===== src/rtl/lc3_fetch_pkg.sv =====
// Shared types and constants for the LC3 prefetching fetch stage.
package lc3_fetch_pkg;

  localparam logic [15:0] LC3_RESET_PC = 16'h3000;

  typedef enum logic [1:0] {
    IDLE   = 2'd0,
    REQ    = 2'd1,
    SQUASH = 2'd2
  } fetch_state_e;

  typedef struct packed {
    logic [15:0] instr;
    logic [15:0] npc;
  } fetch_entry_t;

endpackage


===== src/rtl/lc3_sync_fifo.sv =====
// Synchronous FIFO with flush and a registered head word, used as the prefetch queue.
module lc3_sync_fifo
  import lc3_fetch_pkg::*;
#(
  parameter int WIDTH = 32,
  parameter int DEPTH = 4,
  localparam int AW = $clog2(DEPTH),
  localparam int CW = AW + 1
) (
  input  logic             clock,
  input  logic             reset,
  input  logic             push_i,
  input  logic             pop_i,
  input  logic             flush_i,
  input  logic [WIDTH-1:0] din_i,
  output logic [WIDTH-1:0] head_o,
  output logic             valid_o,
  output logic [CW-1:0]    count_o
);

  localparam logic [AW-1:0] PTR_ONE = {{(AW-1){1'b0}}, 1'b1};

  logic [WIDTH-1:0] mem_q [DEPTH];
  logic [AW-1:0]    rd_q, rd_d, wr_q, wr_d, rd_next_s;
  logic [CW-1:0]    count_q, count_d;
  logic [WIDTH-1:0] head_q, head_d;
  logic             valid_q, valid_d;
  logic             push_s, pop_s;

  assign pop_s     = pop_i && (count_q != {CW{1'b0}});
  assign push_s    = push_i && ((count_q != CW'(DEPTH)) || pop_s);
  assign rd_next_s = rd_q + PTR_ONE;

  // Next-state for pointers, occupancy and the head word (bypass when the queue is empty).
  always_comb begin
    rd_d    = rd_q;
    wr_d    = wr_q;
    count_d = count_q;
    head_d  = head_q;
    if (flush_i) begin
      rd_d    = {AW{1'b0}};
      wr_d    = {AW{1'b0}};
      count_d = {CW{1'b0}};
    end else begin
      if (push_s) wr_d = wr_q + PTR_ONE;
      else        wr_d = wr_q;
      if (pop_s)  rd_d = rd_next_s;
      else        rd_d = rd_q;
      count_d = count_q + CW'(push_s) - CW'(pop_s);
      if (push_s && ((count_q == {CW{1'b0}}) || (pop_s && (count_q == CW'(1))))) begin
        head_d = din_i;
      end else if (pop_s) begin
        head_d = mem_q[rd_next_s];
      end else begin
        head_d = head_q;
      end
    end
    valid_d = (count_d != {CW{1'b0}});
  end

  // Storage array; contents are only observed through the reset head register.
  always_ff @(posedge clock) begin
    if (push_s && !flush_i) mem_q[wr_q] <= din_i;
  end

  // Pointer, occupancy and head registers.
  always_ff @(posedge clock or negedge reset) begin
    if (!reset) begin
      rd_q    <= {AW{1'b0}};
      wr_q    <= {AW{1'b0}};
      count_q <= {CW{1'b0}};
      head_q  <= {WIDTH{1'b0}};
      valid_q <= 1'b0;
    end else begin
      rd_q    <= rd_d;
      wr_q    <= wr_d;
      count_q <= count_d;
      head_q  <= head_d;
      valid_q <= valid_d;
    end
  end

  assign head_o  = head_q;
  assign valid_o = valid_q;
  assign count_o = count_q;

endmodule


===== src/rtl/lc3_prefetch_fetch.sv =====
// LC3 fetch stage: runs sequential instruction reads ahead of decode into a prefetch queue,
// flushing and redirecting on a taken branch.
module lc3_prefetch_fetch
  import lc3_fetch_pkg::*;
#(
  parameter int              ADDR_W   = 16,
  parameter int              INSTR_W  = 16,
  parameter int              DEPTH    = 4,
  parameter logic [ADDR_W-1:0] RESET_PC = LC3_RESET_PC,
  localparam int             CW       = $clog2(DEPTH) + 1
) (
  input  logic               clock,
  input  logic               reset,
  input  logic               enable_fetch,
  input  logic               br_taken,
  input  logic [ADDR_W-1:0]  taddr,
  output logic [ADDR_W-1:0]  pc,
  output logic               instrmem_rd,
  input  logic [INSTR_W-1:0] Instr_dout,
  input  logic               complete_instr,
  output logic               instr_valid,
  output logic [INSTR_W-1:0] instr_out,
  output logic [ADDR_W-1:0]  npc_out,
  output logic [CW-1:0]      q_count
);

  localparam logic [ADDR_W-1:0] PC_ONE = {{(ADDR_W-1){1'b0}}, 1'b1};

  fetch_state_e              state_q, state_d;
  logic [ADDR_W-1:0]         fpc_q, fpc_d, pc_q, pc_d, fpc_inc_s;
  logic                      rd_q, rd_d;
  logic                      push_s, pop_s, space_after_push_s;
  logic [INSTR_W+ADDR_W-1:0] head_s;

  assign fpc_inc_s = fpc_q + PC_ONE;
  assign pop_s     = enable_fetch && instr_valid;
  // The completing request's slot was reserved at issue, so the follow-on needs one more.
  assign space_after_push_s = (q_count < CW'(DEPTH - 1)) || pop_s;

  lc3_sync_fifo #(
    .WIDTH (INSTR_W + ADDR_W),
    .DEPTH (DEPTH)
  ) u_queue (
    .clock   (clock),
    .reset   (reset),
    .push_i  (push_s),
    .pop_i   (enable_fetch),
    .flush_i (br_taken),
    .din_i   ({Instr_dout, fpc_inc_s}),
    .head_o  (head_s),
    .valid_o (instr_valid),
    .count_o (q_count)
  );

  // Request FSM: issue, hold until completion, and drop data of a request overtaken by a branch.
  always_comb begin
    state_d = state_q;
    fpc_d   = fpc_q;
    pc_d    = pc_q;
    rd_d    = rd_q;
    push_s  = 1'b0;
    case (state_q)
      IDLE: begin
        if (br_taken) begin
          fpc_d   = taddr;
          pc_d    = taddr;
          rd_d    = 1'b1;
          state_d = REQ;
        end else if (q_count < CW'(DEPTH)) begin
          pc_d    = fpc_q;
          rd_d    = 1'b1;
          state_d = REQ;
        end else begin
          state_d = IDLE;
        end
      end
      REQ: begin
        if (br_taken) begin
          fpc_d = taddr;
          if (complete_instr) begin
            pc_d    = taddr;
            state_d = REQ;
          end else begin
            state_d = SQUASH;
          end
        end else if (complete_instr) begin
          push_s = 1'b1;
          fpc_d  = fpc_inc_s;
          if (space_after_push_s) begin
            pc_d    = fpc_inc_s;
            state_d = REQ;
          end else begin
            rd_d    = 1'b0;
            state_d = IDLE;
          end
        end else begin
          state_d = REQ;
        end
      end
      SQUASH: begin
        if (br_taken) fpc_d = taddr;
        else          fpc_d = fpc_q;
        if (complete_instr) begin
          pc_d    = br_taken ? taddr : fpc_q;
          state_d = REQ;
        end else begin
          state_d = SQUASH;
        end
      end
      default: begin
        rd_d    = 1'b0;
        state_d = IDLE;
      end
    endcase
  end

  // FSM state, fetch PC and the registered memory request.
  always_ff @(posedge clock or negedge reset) begin
    if (!reset) begin
      state_q <= IDLE;
      fpc_q   <= RESET_PC;
      pc_q    <= RESET_PC;
      rd_q    <= 1'b0;
    end else begin
      state_q <= state_d;
      fpc_q   <= fpc_d;
      pc_q    <= pc_d;
      rd_q    <= rd_d;
    end
  end

  assign pc          = pc_q;
  assign instrmem_rd = rd_q;
  assign instr_out   = head_s[INSTR_W+ADDR_W-1:ADDR_W];
  assign npc_out     = head_s[ADDR_W-1:0];

endmodule


===== config.mk =====
export PLATFORM = ihp-sg13g2
export DESIGN_NAME = lc3_prefetch_fetch
export DESIGN_NICKNAME = d
export VERILOG_FILES = /design/src/rtl/lc3_fetch_pkg.sv /design/src/rtl/lc3_sync_fifo.sv /design/src/rtl/lc3_prefetch_fetch.sv
export SDC_FILE = /design/constraint.sdc
export NUM_CORES = 1
export LEC_CHECK = 0
export BUFFER_PORTS_ARGS = -buffer_cell sg13g2_buf_2
export CAP_MARGIN = 20
export CORE_AREA = 20 20 199 202
export CTS_CLUSTER_SIZE = 7
export DETAILED_ROUTE_END_ITERATION = 16
export DIE_AREA = 0 0 219 222
export GPL_TIMING_DRIVEN = 0
export PLACE_DENSITY = 0.81
export SLEW_MARGIN = 10
export SYNTH_ARGS = -nofsm -noshare
export SYNTH_HDL_FRONTEND = slang
export SYNTH_HIERARCHICAL = 1
export SYNTH_SLANG_ARGS = --single-unit

===== constraint.sdc =====
create_clock -name clock -period 4.16 [get_ports clock]
set_clock_uncertainty 0.1 [all_clocks]
set_input_delay 0.624 -clock clock [delete_from_list [all_inputs] [get_ports clock]]
set_output_delay 0.624 -clock clock [all_outputs]
set_load 0.02 [all_outputs]

==> impl_metrics.ini, run 1 <==
[clock_tree]
cts-root-buf = buf_8
clkTransAtPathRegs_ns = 0.02
cts.htree.levels = 3
cts-resized-gates = 0
cts_max_path_buffers = 3
cts_buffers = 38
cts_sinks = 203
insertion_delay_ns = 0.29
cts_hold_buffers = 0
cts_tree = built
cts_setup_buffers = 0

[die]
initial_core_util = 0.588
core-area_um2 = 31700
tap-cell-count = 0
die_w_um = 219
die_h_um = 222
rows = 47
ios = 90
die_area_um2 = 48600

[setup_path]
critical_path_cell_count = 15
cpLargestDelayFamily = buffers and inverters
crit_type = reg -> reg
reg2reg_setup_slack_ns = 1.47
cp.required_ns = 4.22
reg2reg_depth = 15
critical_path.endpoint_type = flop
critPathBufInv = 8
cpMostUsedCell = buf_1
crit_fanout = 8
crit_path_max_incr_delay_ns = 0.26
arrival_ns = 2.75
worstSetupStartpointType = flop
critPathSlowestCell = nand2_1
crit_chain = buf_2 -> buf_1 -> nor2b_1 -> buf_1 -> buf_1 -> nand2_1 -> nor2_1 -> buf_8 -> nand2b_1 -> a21oi_2 -> and3_1 -> buf_8 -> buf_16 -> buf_1 -> mux2_1

[synthesis]
syn_avg_cell_area_um2 = 25.0
ys_types = 40
netlist_area_um2 = 18600
synth.most_common_cell = dfrbpq_1
synthFlopType = dfrbpq_1
postSynthCellCount = 747
yosys.area.top_type = dfrbpq_1
synth_area_leaders = dfrbpq_1, mux2_1, mux4_1
ys_seq_area_frac = 0.533
yosys.area.top_type_share = 0.533
synth_common_cells = dfrbpq_1, mux2_1, nand2_1, o21ai_1, mux4_1
ys_seq_elements = 203
ys_warn_count = 4

[sta]
hold_viol_final = 0
tns_ns = 0
fmax_ghz = 0.372
rsz0062_at_grt = no
fin_crit_ns = 2.69
final_max_slew_viol_count = 0
drv_fanout = 0
setup_viol = 0
slew_headroom = 0.817
tightestPinTransition_ns = 0.459
holdWs_ns = 0.192
period_share = 0.646

[finish]
antenna_cells = 0
area_growth_pct = 20.3
nets = 1094
nFillCells = 1300
layout-drive-gt1-share = 0.174

[place]
io_buffers = 89
gp_congestion = 0.511
dp_hpwl_um = 25700

[routing]
wire_per_inst_um = 32.1
vias_per_cell = 6.19
ant_nets = 0
drc = 0
drt-initial-drc-count = 351
wirelength_um = 33900
dr.pass1.iters = 4
vias = 6554

[pwr]
p_seq_frac = 0.543
p_leak_nw = 773
switchingPower_mw = 1.27
ir_drop_uv = 2480
p_int_mw = 5.13
comb_power_share = 0.164
switching_share = 0.198
pwr-share-clk = 0.293
powerDensity_nw_per_um2 = 285

[status]
outcome = completed

[global_routing]
grt_max_degree = 9
grt_use_total = 0.0934
antenna_found_initial = 0
grt_overflow = 0
grt_pass1_wl_um = 51500
grt_pass1_vias = 7039

[worst_hold_path]
holdPathStages = 2
hp-class = reg -> reg

[job]
drv_cap = 0
-- final cells by class --
cell class / instances / area [um^2] / share of cell area
Sequential cell: 203 / 9940 / 0.443
Multi-Input combinational cell: 469 / 7220 / 0.322
Clock buffer: 41 / 1660 / 0.0742
Buffer: 53 / 1350 / 0.0603
Timing Repair Buffer: 143 / 1200 / 0.0535
Tie cell: 128 / 929 / 0.0414
Inverter: 21 / 120 / 0.00534
-- flip-flops by register name (all words and copies together) (netlist names), 2 cells and up --
register         count
u_queue/mem_q      128
u_queue/head_o      32
fpc_q               16
pc                  16
u_queue/count_o      3
state_q              2
u_queue/rd_q         2
u_queue/wr_q         2
-- routing by layer --
metal	vias to the layer above	wire, um	GRT usage
Metal2	3026	18500	0.239
Metal4	2	875	0.00230
Metal3	149	14500	0.144
Metal1	3377	-	-
Metal5	-	3	0
-- kinds of logic after synthesis --
kind of cell	Yosys count	synth area share
AOI/OAI and AO/OA	75	0.0398
muxes	236	0.264
xor gates and xnor gates	28	0.0218
and+or+nand+nor	130	0.0616
buffers and inverters	74	0.0789
DFF	203	0.533
other	1	0.000389
-- final timing paths --
kind,from,to
setup / recovery,state_q[0]$_DFF_PN0_,u_queue/mem_q[0][27]$_DFFE_PP_
hold / removal,pc[0]$_DFFE_PN0P_,pc[0]$_DFFE_PN0P_
setup reg to reg,state_q[0]$_DFF_PN0_,u_queue/mem_q[0][27]$_DFFE_PP_
hold reg to reg,pc[0]$_DFFE_PN0P_,pc[0]$_DFFE_PN0P_
max in group asynchronous,reset,state_q[1]$_DFF_PN0_
min in group asynchronous,reset,u_queue/wr_q[1]$_DFFE_PN0P_
-- worst reg2reg max path: cells and delay by family, from the launching register on --
kind	cells	stage delay (ns)
AO/OA/AOI/OAI	1	0.11
buffers and inverters	8	1.16
flip-flops	1	0.16
multiplexers	1	0.23
AND/OR/NAND/NOR	5	0.81
-- power by group through the flow --
| stage | registers, mW | logic [mW] | clock network (mW) |
|---|---|---|---|
| 3_3_place_gp | 3.48 | 1.01 | 0 |
| 6_report | 3.47 | 1.05 | 1.87 |
| 3_5_place_dp | 3.50 | 1.05 | 0 |
| 4_1_cts | 3.48 | 1.06 | 1.89 |
| 5_1_grt | 3.51 | 1.14 | 1.95 |
| 2_1_floorplan | 3.55 | 0.624 | 0 |
-- through the flow --
stage	std cells	power (mW)	util	cell area [um^2]	worst slack, ns
after floorplan	874	4.17	-	19600	2.22
after global placement	963	4.49	0.642	20400	1.75
after detailed placement	1017	4.55	0.655	20800	1.26
after CTS	1058	6.43	0.707	22400	1.50
after global routing	1058	6.60	0.707	22400	1.30
final	1058	6.40	0.707	22400	1.47
-- cell usage in the layout, fill, tap and decap left out, drive strengths merged, types with 5 or more instances in the layout --
master / n
a21o: 7
a21oi: 21
a22oi: 8
buf: 237
dfrbpq: 203
inv: 21
mux2: 204
mux4: 32
nand2: 40
nand2b: 11
nand3: 14
nand4: 6
nor2: 25
nor2b: 8
nor3: 5
nor4: 8
o21ai: 36
tiehi: 128
xnor2: 20
xor2: 8
No activity file was read; power rests on OpenSTA's default activity.
==> inputs of run 2 (changes only) <==
==> constraint.sdc (replaced) <==
create_clock -name clock -period 2.8 [get_ports clock]
set_clock_uncertainty 0.1 [all_clocks]
set_input_delay 0.42 -clock clock [delete_from_list [all_inputs] [get_ports clock]]
set_output_delay 0.42 -clock clock [all_outputs]
set_load 0.02 [all_outputs]
==> run 2 against run 1 <==
Effect of this change: power grew 49%; critical path depth stayed put; sequential power increased by 49%; routed wire length about the same; combinational power grew 49%; clock power is 49% higher.
==> impl_metrics.ini, run 2 (synthesis results as in run 1) <==
[status]
outcome = completed

[finish]
antenna_cells = 0
regMostFlops = u_queue/mem_q
layout_common_cells = dfrbpq_1, mux2_1, tiehi
largest_register_ffs = 128
area_growth_pct = 20.3
final_common_cell = dfrbpq_1
layout-drive-gt1-share = 0.175
nFillCells = 1301
nets = 1094

[global_routing]
grt_overflow = 0
antenna_found_initial = 0
grt_pass1_vias = 7039
grt_use_total = 0.0934
grt_pass1_wl_um = 51500
grt_max_degree = 9

[pwr]
powerDensity_nw_per_um2 = 424
p_leak_nw = 773
ir_drop_uv = 3670

[clock_tree]
cts-root-buf = buf_8
insertion_delay_ns = 0.29
cts_hold_buffers = 0
cts_max_path_buffers = 3
cts_tree = built
cts.htree.levels = 3
cts_buffers = 38
cts_sinks = 203
cts_setup_buffers = 0
clkTransAtPathRegs_ns = 0.02

[setup_path]
arrival_ns = 2.67
worstSetupStartpointType = flop
critPathSlowestCell = buf_1
cpMostUsedCell = buf_1
cpLargestDelayFamily = buffers and inverters
critPathBufInv = 8
cp.required_ns = 2.86
crit_fanout = 8
critical_path.endpoint_type = flop
crit_type = reg -> reg
crit_path_max_incr_delay_ns = 0.26
crit_chain = buf_2 -> buf_1 -> nor2b_1 -> buf_1 -> buf_1 -> nand2_2 -> nor2_1 -> buf_8 -> nand2b_1 -> a21oi_2 -> and3_1 -> buf_8 -> buf_16 -> buf_1 -> mux2_1

[die]
die_h_um = 222
initial_core_util = 0.588
core-area_um2 = 31700
die_area_um2 = 48600
ios = 90
tap-cell-count = 0
rows = 47
die_w_um = 219

[job]
drv_cap = 0

[sta]
final_max_slew_viol_count = 0
fmax_ghz = 0.385
slew_headroom = 0.817
tightestPinTransition_ns = 0.459
hold_viol_final = 0
period_share = 0.929
drv_fanout = 0
holdWs_ns = 0.192
rsz0062_at_grt = no
tns_ns = 0
fin_crit_ns = 2.60
setup_viol = 0

[place]
io_buffers = 89
gp_congestion = 0.511
dp_hpwl_um = 25700

[routing]
wirelength_um = 34000
drt-initial-drc-count = 365
vias_per_cell = 6.19
vias = 6550
drc = 0
dr.pass1.iters = 4
wire_per_inst_um = 32.1
ant_nets = 0

[worst_hold_path]
hp-class = reg -> reg
## run 2: changes by cell type in the layout (fill, tap and decap cells not counted)
cell,change
nand2_1,-1
nand2_2,+1
## run 2: metal layers
| metal | track usage | part of all wire | wire [um] | vias up |
|---|---|---|---|---|
| Metal5 | 0 | 0.000088 | 3 | - |
| Metal4 | 0.00230 | 0.025 | 845 | 2 |
| Metal3 | 0.144 | 0.43 | 14500 | 141 |
| Metal2 | 0.239 | 0.55 | 18600 | 3026 |
| Metal1 | - | - | - | 3381 |
## run 2: final cells by class
class                      count  area, um^2  share of cell area
buffer                        53        1350              0.0603
clock buffer                  41        1660              0.0742
inverter                      21         120             0.00534
multi-input combinational    469        7220               0.322
sequential                   203        9940               0.443
tie                          128         929              0.0414
timing repair buffer         143        1200              0.0535
## run 2: path summary, 6_finish.rpt
path                                       from                              to  slack, ns  cells past startpoint
min reg2reg                   pc[0]$_DFFE_PN0P_               pc[0]$_DFFE_PN0P_       0.19                      2
max in group asynchronous                 reset            state_q[1]$_DFF_PN0_       1.12                      5
min                           pc[0]$_DFFE_PN0P_               pc[0]$_DFFE_PN0P_       0.19                      2
max                        state_q[0]$_DFF_PN0_  u_queue/mem_q[0][27]$_DFFE_PP_       0.20                     15
max reg2reg                state_q[0]$_DFF_PN0_  u_queue/mem_q[0][27]$_DFFE_PP_       0.20                     15
min in group asynchronous                 reset     u_queue/wr_q[1]$_DFFE_PN0P_       0.58                      2
## run 2: through the flow
step	setup WS, ns	util	instances	power, mW	area (um^2)
final	0.199	0.707	1058	9.51	22400
after global routing	0.0330	0.707	1058	9.81	22400
after CTS	0.135	0.707	1058	9.55	22400
after detailed placement	0.0997	0.655	1017	6.76	20800
after global placement	0.589	0.642	963	6.67	20400
after floorplan	1.04	-	874	6.19	19600
## run 2: where the power goes
part | switching [mW] | total, mW | internal [mW]
Sequential | 0.270 | 5.16 | 4.89
Combinational | 0.720 | 1.56 | 0.840
Clock | 0.894 | 2.78 | 1.89
Total | 1.88 | 9.51 | 7.62
## run 2: what timing repair did
item	CTS	global route
hold endpoints to repair	0	0
setup endpoints to repair	0	30
gates resized for setup	0	1
## run 2: worst reg2reg max path: stages (launching register included)
cell	delay [ns]
dfrbpq_1	0.16
buf_2	0.08
buf_1	0.15
nor2b_1	0.17
buf_1	0.15
buf_1	0.23
nand2_2	0.18
nor2_1	0.13
buf_8	0.11
nand2b_1	0.07
a21oi_2	0.11
and3_1	0.17
buf_8	0.10
buf_16	0.08
buf_1	0.26
mux2_1	0.23
